<file path="src/rtl/obj_frame_renderer_if.sv">
// obj_frame_renderer_if: packed object bus from the manipulator and pixel bus to the VGA adapter
interface obj_frame_renderer_if;
    logic [179:0] objCoordcomb;
    logic         imagedone;
    logic [8:0]   vga_x;
    logic [7:0]   vga_y;
    logic [2:0]   vga_colour;
    logic         vga_plot;
    modport master (output objCoordcomb, imagedone, input vga_x, vga_y, vga_colour, vga_plot);
    modport slave (input objCoordcomb, imagedone, output vga_x, vga_y, vga_colour, vga_plot);
endinterface

</file>
<file path="src/rtl/obj_frame_renderer.sv">
// obj_frame_renderer: per frame, erases old squares, draws new ones and checks them against the player box
module obj_frame_renderer #(
    parameter int         OBJ_SIZE    = 4,
    parameter int         PLAYER_SIZE = 16,
    parameter logic [2:0] OBJ_COLOUR  = 3'b100,
    parameter logic [2:0] BG_COLOUR   = 3'b000
) (
    input  logic                       CLOCK_50,
    input  logic                       reset,
    obj_frame_renderer_if.slave        bus,
    input  logic [8:0]                 playerX,
    input  logic [7:0]                 playerY,
    input  logic                       clear_collision,
    output logic                       busy,
    output logic                       frame_done,
    output logic                       collision
);
    localparam int PW = (OBJ_SIZE > 1) ? $clog2(OBJ_SIZE) : 1;
    localparam logic [9:0] OS = 10'(OBJ_SIZE);
    localparam logic [9:0] PS = 10'(PLAYER_SIZE);
    typedef enum logic [2:0] {IDLE, ERASE, DRAW, CHECK, DONE} state_t;
    state_t state, state_n;
    logic [179:0] old_q, new_q;
    logic imagedone_q, rise, last_pix, overlap, plot_n, walking;
    logic [3:0] slot, slot_n;
    logic [PW-1:0] px, py, px_n, py_n;
    logic [17:0] obj;
    logic [9:0] ox, oy, sx, sy, plx, ply;
    assign busy = state != IDLE;
    always_comb begin
        rise = bus.imagedone & ~imagedone_q;
        walking = state == ERASE || state == DRAW;
        obj = (state == ERASE) ? old_q[{4'd0, slot} * 8'd18 +: 18] : new_q[{4'd0, slot} * 8'd18 +: 18];
        ox = {1'b0, obj[8:0]};
        oy = {2'b0, obj[16:9]};
        sx = ox + 10'(px);
        sy = oy + 10'(py);
        plx = {1'b0, playerX};
        ply = {2'b0, playerY};
        overlap = obj[17] && ox < plx + PS && plx < ox + OS && oy < ply + PS && ply < oy + OS;
        // power-of-two size makes "last pixel" an all-ones test
        last_pix = !obj[17] || (&px && &py);
        plot_n = walking && obj[17] && sx < 10'd320 && sy < 10'd240;
        state_n = state;
        slot_n = slot;
        px_n = px;
        py_n = py;
        if (state == IDLE && rise) begin
            state_n = ERASE;
            slot_n = '0;
            px_n = '0;
            py_n = '0;
        end else if (walking) begin
            px_n = last_pix ? '0 : px + 1'b1;
            py_n = last_pix ? '0 : (&px ? py + 1'b1 : py);
            slot_n = !last_pix ? slot : (slot == 4'd9 ? 4'd0 : slot + 4'd1);
            if (last_pix && slot == 4'd9)
                state_n = (state == ERASE) ? DRAW : CHECK;
        end else if (state == CHECK) begin
            slot_n = (slot == 4'd9) ? 4'd0 : slot + 4'd1;
            if (slot == 4'd9)
                state_n = DONE;
        end else if (state == DONE) begin
            state_n = IDLE;
        end
    end
    always_ff @(posedge CLOCK_50 or negedge reset) begin
        if (!reset) begin
            state <= IDLE;
            slot <= '0;
            px <= '0;
            py <= '0;
            old_q <= '0;
            new_q <= '0;
            imagedone_q <= 1'b0;
            bus.vga_plot <= 1'b0;
            bus.vga_x <= '0;
            bus.vga_y <= '0;
            bus.vga_colour <= '0;
            frame_done <= 1'b0;
            collision <= 1'b0;
        end else begin
            state <= state_n;
            slot <= slot_n;
            px <= px_n;
            py <= py_n;
            imagedone_q <= bus.imagedone;
            if (state == IDLE && rise)
                new_q <= bus.objCoordcomb;
            if (state == DONE)
                old_q <= new_q;
            bus.vga_plot <= plot_n;
            bus.vga_x <= sx[8:0];
            bus.vga_y <= sy[7:0];
            bus.vga_colour <= (state == DRAW) ? OBJ_COLOUR : BG_COLOUR;
            frame_done <= state == DONE;
            collision <= (state == CHECK && overlap) ? 1'b1 : (clear_collision ? 1'b0 : collision);
        end
    end
endmodule

</file>
<file path="src/flat_wrapper.sv">
// flat-port wrapper written by rule: the top's interface ports become plain ports
module obj_frame_renderer_flat 
#(
    parameter int         OBJ_SIZE    = 4,
    parameter int         PLAYER_SIZE = 16,
    parameter logic [2:0] OBJ_COLOUR  = 3'b100,
    parameter logic [2:0] BG_COLOUR   = 3'b000
)
  (CLOCK_50, reset, playerX, playerY, clear_collision, busy, frame_done, collision, bus_objCoordcomb, bus_imagedone, bus_vga_x, bus_vga_y, bus_vga_colour, bus_vga_plot);
  obj_frame_renderer_if bus_i ();
  input  logic CLOCK_50;
  input  logic reset;
  input  logic [8:0] playerX;
  input  logic [7:0] playerY;
  input  logic clear_collision;
  output logic busy;
  output logic frame_done;
  output logic collision;
  input wire logic [$bits(bus_i.objCoordcomb)-1:0] bus_objCoordcomb;
  input wire logic [$bits(bus_i.imagedone)-1:0] bus_imagedone;
  output wire logic [$bits(bus_i.vga_x)-1:0] bus_vga_x;
  output wire logic [$bits(bus_i.vga_y)-1:0] bus_vga_y;
  output wire logic [$bits(bus_i.vga_colour)-1:0] bus_vga_colour;
  output wire logic [$bits(bus_i.vga_plot)-1:0] bus_vga_plot;
  assign bus_i.objCoordcomb = bus_objCoordcomb;
  assign bus_i.imagedone = bus_imagedone;
  assign bus_vga_x = bus_i.vga_x;
  assign bus_vga_y = bus_i.vga_y;
  assign bus_vga_colour = bus_i.vga_colour;
  assign bus_vga_plot = bus_i.vga_plot;
  obj_frame_renderer #(.OBJ_SIZE(OBJ_SIZE), .PLAYER_SIZE(PLAYER_SIZE), .OBJ_COLOUR(OBJ_COLOUR), .BG_COLOUR(BG_COLOUR)) u_core (.CLOCK_50(CLOCK_50), .reset(reset), .bus(bus_i), .playerX(playerX), .playerY(playerY), .clear_collision(clear_collision), .busy(busy), .frame_done(frame_done), .collision(collision));
endmodule
</file>
<file path="config.mk">
export PLATFORM = ihp-sg13g2
export DESIGN_NAME = obj_frame_renderer_flat
export DESIGN_NICKNAME = d
export VERILOG_FILES = /design/src/rtl/obj_frame_renderer_if.sv /design/src/rtl/obj_frame_renderer.sv /design/src/flat_wrapper.sv
export SDC_FILE = /design/constraint.sdc
export NUM_CORES = 1
export LEC_CHECK = 0
export BUFFER_PORTS_ARGS = -buffer_cell sg13g2_buf_2
export CAP_MARGIN = 30
export CORE_MARGIN = 25
export CORE_UTILIZATION = 55
export CTS_CLUSTER_DIAMETER = 50
export DETAILED_ROUTE_END_ITERATION = 16
export GPL_ROUTABILITY_DRIVEN = 0
export PLACE_DENSITY = 0.76
export RECOVER_POWER = 100
export SLEW_MARGIN = 10
export SYNTH_ARGS = -nofsm -noshare
export SYNTH_HDL_FRONTEND = slang
export SYNTH_SLANG_ARGS = --single-unit
</file>
<file path="constraint.sdc">
create_clock -name CLOCK_50 -period 3.3 [get_ports CLOCK_50]
set_input_delay 0.495 -clock CLOCK_50 [delete_from_list [all_inputs] [get_ports CLOCK_50]]
set_output_delay 0.495 -clock CLOCK_50 [all_outputs]
set_load 0.05 [all_outputs]
</file>
Word level (Yosys, flattened, before mapping)
Cells that the tools add are included.
{ "word_totals": {"regBits": 395, "latchBits": 0, "ramBits": 0, "romBits": 0, "input_bits": 201, "output_inout_bits": 24, "mem_count": 0} }
{ "op_classes": {"addsub": 9, "n_mul": 1, "div": 0, "magnitude_cmp": 6, "n_eq_ne": 8, "n_shift": 2, "mux": 23, "bitwise": 2, "reduce_logical": 26} }
{ "op_table": {"columns": ["op", "n"], "rows": [
  ["$shiftx 180x9->18", 2],
  ["$mux 3", 7],
  ["$lt 8x10->1", 2],
  ["$lt 9x10->1", 2],
  ["$mux 4", 5],
  ["$mux 18", 1],
  ["$mux 2", 7],
  ["$logic_and 1x1->1", 11],
  ["$add 9x2->10", 1],
  ["$add 9x3->10 const B", 1],
  ["$add 9x5->10 const B", 1],
  ["$lt 10x8->1 const B", 1],
  ["$lt 10x9->1 const B", 1],
  ["$add 8x2->9", 1],
  ["$add 8x3->9 const B", 1],
  ["$add 8x5->9 const B", 1],
  ["$reduce_bool 3->1", 3],
  ["$reduce_and 2->1", 4],
  ["$mul 4x4->7 const B", 1],
  ["$eq 3x2->1 const B", 2],
  ["$add 2x1->2 const B", 2],
  ["$add 4x1->4 const B", 1],
  ["$eq 4x4->1 const B", 1],
  ["$ne 4x1->1 const B", 1],
  ["13 further kinds", 17]
]} }

Logic depth before layout (Yosys ltp)
Gate-level depths: netlist of run 1.
{ "logic_depth": {"word_depth": 10, "depth_mapped": 22} }

Worst setup path after synthesis of run 1
No wires, ideal clock.
{ "synth_path": {"path_type": "register -> register", "start": "register u_core.state[0]", "end": "register u_core.collision", "setup_time_ns": 0.127, "arrival_ns": 2.254, "required_time_ns": 3.173, "setup_slack_ns": 0.919, "stages_incl_launch_ff": 21, "n_path_buf": 6, "synth_period_minus_slack_ns": 2.381, "path_cell_list": "dfrbpq_1 > buf_8 > nor2b_2 > buf_8 > nand2_2 > buf_8 > buf_16 > mux4_1 > a221oi_1 > a221oi_1 > a22oi_1 > buf_2 > nor2_2 > and2_1 > buf_8 > nand2_2 > xnor2_1 > a221oi_1 > a221oi_1 > or4_1 > a22oi_1"} }
{ "synth_between": {"elab_chain_cells": 9, "word_cells_on_any_way": 16} }
{ "synth_lines": {"columns": ["item", "line_no", "rtl"], "rows": [
  ["start: declaration", "obj_frame_renderer.sv:22", "state_t state, state_n;"],
  ["start signal: assignment", "obj_frame_renderer.sv:83", "state <= state_n;"],
  ["$eq 3x1->1", "obj_frame_renderer.sv:33", "obj = (state == ERASE) ? old_q[{4'd0, slot} * 8'd18 +: 18] : new_q[{4'd0, slot} * 8'd18 +: 18];"],
  ["$mux 18", "obj_frame_renderer.sv:33", null],
  ["$add 9x3->10 / $lt 9x10->1 (equally long branches)", "obj_frame_renderer.sv:40", "overlap = obj[17] && ox < plx + PS && plx < ox + OS && oy < ply + PS && ply < oy + OS;"],
  ["$lt 9x10->1 / $logic_and 1x1->1 (equally long branches)", "obj_frame_renderer.sv:40", null],
  ["$logic_and 1x1->1 (3 in series)", "obj_frame_renderer.sv:40", null],
  ["$logic_and 1x1->1 *", "obj_frame_renderer.sv:97", "collision <= (state == CHECK && overlap) ? 1'b1 : (clear_collision ? 1'b0 : collision);"],
  ["$mux 1 / $reduce_bool 2->1 (equally long branches)", null, null],
  ["end signal: assignment", "obj_frame_renderer.sv:97", null],
  ["end: declaration", "obj_frame_renderer.sv:16", "output logic collision"]
]} }
Mark *: on every way between the ends. The rest lies on a longest branch, timed or not.
A chain may end at the register's enable or synchronous reset.

Worst setup path in the final report of run 1
{ "layout_path": {"start": "register u_core.slot[1]", "end": "register u_core.collision"} }
{ "layout_between": {"elab_chain_cells": 10, "word_cells_on_any_way": 17} }
{ "layout_lines": {"columns": ["item", "line_no", "rtl"], "rows": [
  ["start: declaration", "obj_frame_renderer.sv:25", "logic [3:0] slot, slot_n;"],
  ["start signal: assignment", "obj_frame_renderer.sv:84", "slot <= slot_n;"],
  ["$mul 4x4->7 *", "obj_frame_renderer.sv:33", null],
  ["$shiftx 180x9->18", "obj_frame_renderer.sv:33", null],
  ["$mux 18 *", "obj_frame_renderer.sv:33", null],
  ["$add 9x3->10 / $lt 9x10->1 (equally long branches)", "obj_frame_renderer.sv:40", null],
  ["$lt 9x10->1 / $logic_and 1x1->1 (equally long branches)", "obj_frame_renderer.sv:40", null],
  ["$logic_and 1x1->1 (2 in series)", "obj_frame_renderer.sv:40", null],
  ["$logic_and 1x1->1 *", "obj_frame_renderer.sv:40", null],
  ["$logic_and 1x1->1 *", "obj_frame_renderer.sv:97", null],
  ["$mux 1 / $reduce_bool 2->1 (equally long branches)", null, null]
]} }
Marks and branches as above.

==> results of run 1 <==
==> worst paths after layout <==
check,to,slack [ns],cells after the start,startpoint
worst max-delay path,u_core.collision,0.15,18,u_core.slot[1]
max in group asynchronous,u_core.new_q[24],1.53,5,reset
worst min-delay path,u_core.imagedone_q,0.28,1,bus_imagedone
worst min register to register,u_core.py[1],0.31,2,u_core.py[1]
worst max register to register,u_core.collision,0.15,18,u_core.slot[1]
min in group asynchronous,u_core.new_q[138],0.74,2,reset
==> synth_stat cells, types with 5 or more instances <==
cell type	n	share of area, %
nand3b_1	7	0.21
and3_1	12	0.35
a21oi_1	78	1.6
and4_1	9	0.30
nand2_2	5	0.13
dfrbpq_1	393	45
nand2b_1	39	0.82
nor3_1	40	0.84
nor2_1	98	1.7
buf_2	55	1.2
nand3_1	59	1.2
nand2_1	114	1.9
o21ai_1	145	3.1
mux2_1	442	19
a21o_1	26	0.77
and2_1	22	0.46
nor4_1	11	0.28
nand4_1	25	0.63
inv_1	48	0.61
a22oi_1	52	1.3
xnor2_1	24	0.81
or4_1	7	0.24
or2_1	10	0.21
buf_4	38	1.3
buf_8	30	1.6
mux4_1	114	10
or3_1	6	0.18
buf_1	101	1.7
nor2b_1	27	0.57
a221oi_1	53	1.8
==> critical path: cells and delay by family, from the launching register on <==
kind | cells | cell delay [ns]
AO/OA/AOI/OAI | 6 | 0.88
XOR/XNOR | 1 | 0.11
buffers and inverters | 5 | 0.76
flip-flops | 1 | 0.31
AND/OR/NAND/NOR | 6 | 0.96
==> sequential cells by signal, indices dropped and copies added, names as in the netlist <==
signal                 cells
u_core.bus.vga_x           9
u_core.py                  2
u_core.bus.vga_colour      1
u_core.state               3
u_core.collision           1
u_core.frame_done          1
u_core.new_q             180
u_core.imagedone_q         1
u_core.px                  2
u_core.slot                4
u_core.bus.vga_y           8
u_core.old_q             180
u_core.bus.vga_plot        1
==> per-stage QoR <==
step	power, W	util (%)	instances
finish	0.0282	63.6	2538
global route	0.0291	63.6	2538
CTS	0.0278	63.7	2534
detailed placement	0.0221	58.3	2428
global placement	0.0219	58.3	2428
floorplan	0.0193	-	2110
==> cells in the final DEF, fill, tap and decap left out, drive strengths merged, types with 52 or more instances in the layout <==
cell type / count
mux4: 114
a22oi: 52
buf: 641
nor2: 102
nand3: 59
dfrbpq: 393
a21oi: 80
o21ai: 145
a221oi: 53
inv: 64
mux2: 442
nand2: 119
==> cells by family after synthesis <==
| family | after synthesis | synth area share, % |
|---|---|---|
| AOI/OAI and AO/OA | 356 | 8.63 |
| xor gates and xnor gates | 27 | 0.910 |
| buffers and inverters | 277 | 6.76 |
| DFF | 393 | 44.7 |
| muxes | 556 | 28.7 |
| other | 1 | 0.0169 |
| and+or+nand+nor | 499 | 10.3 |
==> area by class of cell <==
cell class	instances	area (µm²)	area share, %
clock inverters	14	112	0.229
tie cells	2	14.5	0.0296
flip-flops and latches	393	19300	39.2
inverters	50	283	0.577
clock buffers	92	4040	8.24
repair buffers	549	4450	9.06
multi-input cells	1438	20900	42.6
==> metal layers <==
metal | part of all wire (%) | global-route usage, % | wire [µm] | vias up
Metal2 | 44 | 28.3 | 46800 | 9208
Metal1 | - | - | - | 9006
Metal4 | 8.8 | 1.47 | 9250 | 126
Metal5 | 0.87 | 0.0823 | 922 | -
Metal3 | 46 | 20.5 | 48500 | 1164
==> power by group through the flow <==
stage | registers (W) | clock network [W] | logic, W
CTS | 0.0107 | 0.00560 | 0.0115
global route | 0.0109 | 0.00580 | 0.0125
floorplan | 0.0100 | 0 | 0.00929
finish | 0.0107 | 0.00559 | 0.0119
detailed placement | 0.0107 | 0 | 0.0115
global placement | 0.0106 | 0 | 0.0113
==> repair_timing <==
item                       4_1_cts  5_1_grt
resized for setup                0        3
setup endpoints to repair        0        6
setup buffers                    0        4
==> results.toml, run 1 <==
[outcome]
status = "complete, but fails checks"
failed_checks = "max-fanout violations"

[placed_design]
place_ws_ns = 0.193
place_hpwl_mm = 84.3
placed_area_um2 = 44900
io_buffers = 222

[floorplanning]
ios = 225
core.rowCount = 73
die_h_um = 330
dieArea_um2 = 109000
taps = 0
initial_core_util_pct = 55.9
dieWidth_um = 330
core_area_um2 = 77100

[power]
p_int_w = 0.0188
ir_drop_mv = 14.6
pwr-share-comb_pct = 42.3
leakage_nw = 2140
p_sw_share_pct = 33.1
power.density_nw_per_um2 = 574
clockPowerShare_pct = 19.9
p_switching_w = 0.00932
power_frac_seq_pct = 37.9

[global_routing]
antenna_found_initial = 0
grt_pass1_wl_mm = 154
grt-ovfl-total = 0
grt_pass1_vias = 19747
gr-usage-all-layers_pct = 12.4
grt_max_degree = 17

[clock_tree]
cts.sinks = 393
clkSlewWorstSetupHoldPaths_ns = 0.02
h-tree-depth = 4
clock_latency_ns = 0.32
cts-root-buf = "buf_16"
numCtsBuffers = 76
cts_hold_buf = 0
cts_max_path_buffers = 3
cts_tree = "done"

[setup_path]
cp-start-kind = "flop"
cp.required_ns = 3.49
critPathKind = "reg2reg"
max_stage_delay_ns = 0.31
crit_slowest_cell = "dfrbpq_1"
endpoint_kind = "flop"
critPathMaxFanout = 8
crit_chain = "buf_1 > buf_1 > inv_4 > buf_2 > buf_1 > and4_1 > or4_1 > o21ai_1 > a221oi_1 > a22oi_1 > nor2_2 > and2_1 > nand2_2 > xnor2_1 > a221oi_1 > a221oi_1 > or4_1 > a22oi_1"
arrival_ns = 3.33

[detailed_routing]
drtIter0Drc = 1958
ant_nets = 0
drcViolationCount = 0
vias_per_cell = 7.68
num_vias = 19504
wl_per_cell_um = 41.6
drt-total-wl_mm = 106
dr.pass1.iters = 5

[timing]
clock_skew_ns = 0.00711
drv_slew = 0
finalCritPeriodShare_pct = 95.3
rsz0062_at_grt = "no"
setup_viol = 0
fin_tns_setup_ns = 0
fmax_ghz = 0.318
whs_ns = 0.277
worstMarginPinSlew_ns = 0.560
setup_ws_ns = 0.153
hold_viol_final = 0
slew_headroom_pct = 77.7
drv_fanout = 1
finalCriticalPeriod_ns = 3.15

[run]
maxCapViolations = 0

[yosys]
syn_area_um2 = 43100
seq_area_frac_synth_pct = 44.7
synth-seq-cells = 393
yosysWarnings = 1
avgSynthCellArea_um2 = 20.4
postSynthCellCount = 2109
synthDistinctLibCells = 39
ys.flop_type = "dfrbpq_1"

[layout]
nets = 2711
drive_gt1_share_pct = 13.6
final_area_um2 = 49100
antennaDiodeCount = 0
area_growth_pct = 13.9
fillers = 3547

[hold_path]
worst_hold_path_type = "in2reg"
No activity file was read; power rests on OpenSTA's default activity.
==> run 2: changes to the inputs <==
CORE_MARGIN = 35   (was 25)
==> run 2 against run 1 <==
  * The run still ends with max-fanout violations unresolved
  * Maximum frequency down 0.12%
  * Via count is 0.29% higher
  * Utilization about the same
  * Count of clock-buffer cells in the layout decreased by 2
  * Die area is 12% higher
  * Sequential power about the same
  * Clock power is essentially flat
  * Global-route usage fell by 1.0 points
  * Worst hold slack worse by 0.0015 ns
  * Critical endpoint unchanged
  * Largest cell class unchanged
  * Highest routed layer unchanged
==> results.toml, run 2 (synthesis gave the netlist of run 1 again) <==
[global_routing]
grt-ovfl-total = 0
antenna_found_initial = 0
grt_max_degree = 17
gr-usage-all-layers_pct = 11.4
grt_pass1_vias = 19910
grt_pass1_wl_mm = 159

[power]
power_frac_seq_pct = 37.8
power.density_nw_per_um2 = 576
p_switching_w = 0.00943
p_int_w = 0.0189
ir_drop_mv = 21.4
p_sw_share_pct = 33.3
pwr-share-comb_pct = 42.5
clockPowerShare_pct = 19.7
leakage_nw = 2140

[setup_path]
crit_slowest_cell = "nand4_1"
max_stage_delay_ns = 0.30
endpoint_kind = "flop"
crit_chain = "nand2b_1 > buf_2 > buf_2 > buf_1 > nor3_1 > o21ai_1 > nand4_1 > a221oi_1 > a21oi_2 > nor2_2 > and2_2 > nand2_2 > xnor2_1 > a221oi_1 > a221oi_1 > or4_1 > a22oi_1"
cp_common_cell = "a221oi_1"
cp.required_ns = 3.49
rrSetupSlack_ns = 0.15
reg2reg_from = "u_core.state[2]"
r2r_cells = 17
critPathCapture = "u_core.collision"
critPathMaxFanout = 8
critPathKind = "reg2reg"
arrival_ns = 3.34
cp-startpoint = "u_core.state[2]"
r2r-end = "u_core.collision"
cp-start-kind = "flop"

[layout]
final_common_cell = "mux2_1"
layout_common_cells = "mux2_1 (442), dfrbpq_1 (392), buf_1 (323)"
seq_area_um2 = 19300
nets = 2718
fillers = 3520
fin_cells = 2546
antennaDiodeCount = 0
multi_input_area_um2 = 20900
drive_gt1_share_pct = 13.8
reg.largest.list = "u_core.new_q: 180 flops, u_core.old_q: 180 flops, u_core.bus.vga_x: 9 flops"
area_growth_pct = 14.0

[floorplanning]
core_area_um2 = 77100
ios = 225
dieArea_um2 = 122000
dieWidth_um = 350
core.rowCount = 73
taps = 0
die_h_um = 350
initial_core_util_pct = 55.9

[outcome]
failed_checks = "max-fanout violations"
status = "complete, but fails checks"

[placed_design]
place_hpwl_mm = 88.0
dp_cells = 2430
io_buffers = 222

[clock_tree]
cts_max_path_buffers = 3
cts.sinks = 393
clkSlewWorstSetupHoldPaths_ns = 0.02
cts-root-buf = "buf_16"
numCtsBuffers = 75
h-tree-depth = 4
clock_latency_ns = 0.33
cts_hold_buf = 0
cts_tree = "done"

[timing]
worstMarginPinSlew_ns = 0.532
finalCritPeriodShare_pct = 95.5
hold_viol_final = 0
rsz0062_at_grt = "no"
slew_headroom_pct = 78.8
setup_viol = 0
clock_skew_ns = 0.0153
fmax_ghz = 0.317
drv_fanout = 1
finalCriticalPeriod_ns = 3.15
drv_slew = 0
fin_tns_setup_ns = 0

[detailed_routing]
drcViolationCount = 0
num_vias = 19561
drtIter0Drc = 1875
dr.pass1.iters = 5
drt-total-wl_mm = 110
vias_per_cell = 7.68
ant_nets = 0
wl_per_cell_um = 43.2

[run]
maxCapViolations = 0

[hold_path]
min_from = "bus_imagedone"
worst_hold_path_type = "in2reg"
[run 2: cell types whose count changed in the layout (fill, tap and decap cells not counted), sizes merged]
cell,change
buf,+6
inv,+2
[run 2: routing by layer]
layer	global-route usage [%]	routed length, µm	vias up
Metal2	25.6	48800	9211
Metal5	0.0836	954	-
Metal1	-	-	9031
Metal3	19.1	50600	1177
Metal4	1.33	9540	142
[run 2: worst min-delay path by stage]
stage / end / slack [ns] / cells past startpoint
after detailed placement: u_core.py[1] / 0.31 / 2
final: u_core.imagedone_q / 0.28 / 1
after global routing: u_core.imagedone_q / 0.20 / 1
after global placement: u_core.py[1] / 0.30 / 2
after floorplan: u_core.py[1] / 0.28 / 2
after CTS: u_core.imagedone_q / 0.20 / 1
[run 2: area by class of cell]
class	instances	share of cell area (%)
flip-flops and latches	393	39.2
repair buffers	557	9.19
clock inverters	16	0.225
inverters	50	0.577
multi-input cells	1438	42.6
tie cells	2	0.0296
clock buffers	90	8.18
[run 2: repair_timing]
item	CTS	global route
setup buffers	0	10
setup endpoints to repair	0	3
gates resized for setup	0	8
[run 2: critical path, delay by kind of cell (launching register included)]
kind                   cells  cell delay, ns
buffers and inverters      3            0.50
flip-flops                 1            0.23
XOR/XNOR                   1            0.12
AO/OA/AOI/OAI              6            1.00
AND/OR/NAND/NOR            7            1.14
[run 2: power groups by stage]
stage          Sequential [W]  Clock (W)  Combinational [W]
2_1_floorplan          0.0100          0            0.00929
3_3_place_gp           0.0106          0             0.0112
3_5_place_dp           0.0107          0             0.0114
4_1_cts                0.0107    0.00557             0.0115
5_1_grt                0.0109    0.00575             0.0126
6_report               0.0107    0.00556             0.0120
[run 2: per-stage QoR]
stage / setup slack, ns / cell area [µm²] / hold WS (ns) / util [%] / total power [W]
after floorplan: 0.919 / 43100 / 0.277 / - / 0.0193
after global placement: 0.312 / 44900 / 0.303 / 58.3 / 0.0219
after detailed placement: 0.221 / 44900 / 0.309 / 58.3 / 0.0221
after CTS: 0.0975 / 49000 / 0.197 / 63.6 / 0.0278
after global routing: 0.0283 / 49100 / 0.201 / 63.7 / 0.0292
final: 0.150 / 49100 / 0.276 / 63.7 / 0.0283
==> run 3: changes to the inputs <==
CORE_MARGIN = 20   (was 35)
SLEW_MARGIN = default   (was 10)
==> run 3 against run 2 <==
  * The flow still finishes with violations (max-fanout violations)
  * Routed wire length is 3.2% lower
  * Cell area hardly changed
  * Combinational power hardly changed
  * Sequential cell count stayed put
  * Non-clock buffer count is 8 lower
  * Largest power group unchanged
==> results.toml, run 3 (synthesis gave the netlist of run 1 again) <==
[outcome]
status = "complete, but fails checks"
failed_checks = "max-fanout violations"

[layout]
nets = 2710
final_common_cell = "mux2_1"
layout_common_cells = "mux2_1 (442), dfrbpq_1 (393), buf_1 (319)"
area_growth_pct = 13.9
reg.largest.list = "u_core.new_q: 180 flops, u_core.old_q: 180 flops, u_core.bus.vga_x: 9 flops"
antennaDiodeCount = 0
drive_gt1_share_pct = 13.6
fillers = 3524

[global_routing]
grt_max_degree = 17
grt_pass1_vias = 19730
gr-usage-all-layers_pct = 13.2
antenna_found_initial = 0
grt-ovfl-total = 0
grt_pass1_wl_mm = 155

[detailed_routing]
dr.pass1.iters = 5
wl_metal4_mm = 8.75
drcViolationCount = 0
wl_metal2_mm = 47.8
dr_wl_metal3_mm = 48.5
ant_nets = 0
vias_per_cell = 7.71
drtIter0Drc = 1824
wl_per_cell_um = 41.9
num_vias = 19564
top_layer = "Metal5"
drt-total-wl_mm = 106

[run]
maxCapViolations = 0

[setup_path]
rrSetupSlack_ns = 0.15
endpoint_kind = "flop"
cp-startpoint = "u_core.state[0]"
critPathKind = "reg2reg"
r2r_cells = 15
cp.required_ns = 3.49
reg2reg_from = "u_core.state[0]"
arrival_ns = 3.33
r2r-end = "u_core.collision"
cp-start-kind = "flop"
critPathMaxFanout = 8

[hold_path]
hold_path_end = "u_core.imagedone_q"
hold_depth = 1
worst_hold_path_type = "in2reg"
min_from = "bus_imagedone"

[power]
ir_drop_mv = 10.1
pwr-share-comb_pct = 42.5
clockPowerShare_pct = 19.5
leakage_nw = 2140
p_int_w = 0.0188
p_switching_w = 0.00938
power.density_nw_per_um2 = 575
power_frac_seq_pct = 37.9
p_sw_share_pct = 33.3

[floorplanning]
die_h_um = 320
dieWidth_um = 320
core_area_um2 = 77100
core.rowCount = 73
ios = 225
dieArea_um2 = 102000
initial_core_util_pct = 55.9
taps = 0

[clock_tree]
cts_tree = "done"
cts-root-buf = "buf_16"
numCtsBuffers = 75
clock_latency_ns = 0.32
h-tree-depth = 4
clkSlewWorstSetupHoldPaths_ns = 0.02
cts_max_path_buffers = 3
cts_setup_buffers = 0
cts.sinks = 393
cts_resized = 0
cts_hold_buf = 0

[timing]
slew_headroom_pct = 77.1
drv_slew = 0
finalCriticalPeriod_ns = 3.15
setup_viol = 0
fmax_ghz = 0.318
whs_ns = 0.282
drv_fanout = 1
hold_viol_final = 0
worstMarginPinSlew_ns = 0.575
clock_skew_ns = 0.00662
fin_tns_setup_ns = 0
finalCritPeriodShare_pct = 95.3
rsz0062_at_grt = "no"

[placed_design]
place_hpwl_mm = 84.2
io_buffers = 222
run 3: routing by layer:
metal   vias up  track usage [%]
Metal5        -            0.224
Metal4      118             1.46
Metal3     1213             21.9
Metal2     9224             30.2
Metal1     9009                -
run 3: power groups by stage:
stage	combinational [W]	clock (W)	sequential, W
2_1_floorplan	0.00929	0	0.0100
3_3_place_gp	0.0114	0	0.0106
3_5_place_dp	0.0116	0	0.0107
4_1_cts	0.0116	0.00551	0.0107
5_1_grt	0.0125	0.00569	0.0109
6_report	0.0120	0.00550	0.0107
run 3: through the flow:
stage	instance area [µm²]	setup slack, ns	total power, W	instances	util (%)
2_1_floorplan	43100	0.919	0.0193	2110	-
6_report	49000	0.155	0.0282	2538	63.6
3_3_place_gp	45100	0.281	0.0220	2432	58.4
5_1_grt	49000	0.0117	0.0291	2538	63.6
3_5_place_dp	45100	0.201	0.0222	2432	58.4
4_1_cts	49100	0.187	0.0278	2538	63.7
run 3: layout make-up:
type | instances | area [µm²] | share of cell area (%)
clock inverter | 16 | 123 | 0.252
inverter | 50 | 283 | 0.577
tie | 2 | 14.5 | 0.0296
timing repair buffer | 549 | 4520 | 9.22
clock buffer | 90 | 3950 | 8.06
multi-input combinational | 1438 | 20900 | 42.6
sequential | 393 | 19300 | 39.3
run 3: how the worst max path moves through the flow:
| stage | endpoint | slack [ns] | depth (start not counted) |
|---|---|---|---|
| 6_report | u_core.collision | 0.15 | 15 |
| 4_1_cts | u_core.collision | 0.19 | 18 |
| 2_1_floorplan | u_core.collision | 0.92 | 20 |
| 3_5_place_dp | u_core.collision | 0.20 | 18 |
| 5_1_grt | u_core.collision | 0.01 | 18 |
| 3_3_place_gp | u_core.collision | 0.28 | 18 |
run 3: critical path: stages, from the launching register on:
cell and delay (ns):
dfrbpq_1 0.27, nor2b_2 0.21, nand2_2 0.25, buf_4 0.19
mux4_1 0.26, a22oi_1 0.17, a221oi_1 0.35, a22oi_1 0.18
nor2_2 0.14, and2_1 0.20, nand2_2 0.08, xnor2_1 0.12
a221oi_1 0.18, a221oi_1 0.11, or4_1 0.23, a22oi_1 0.08
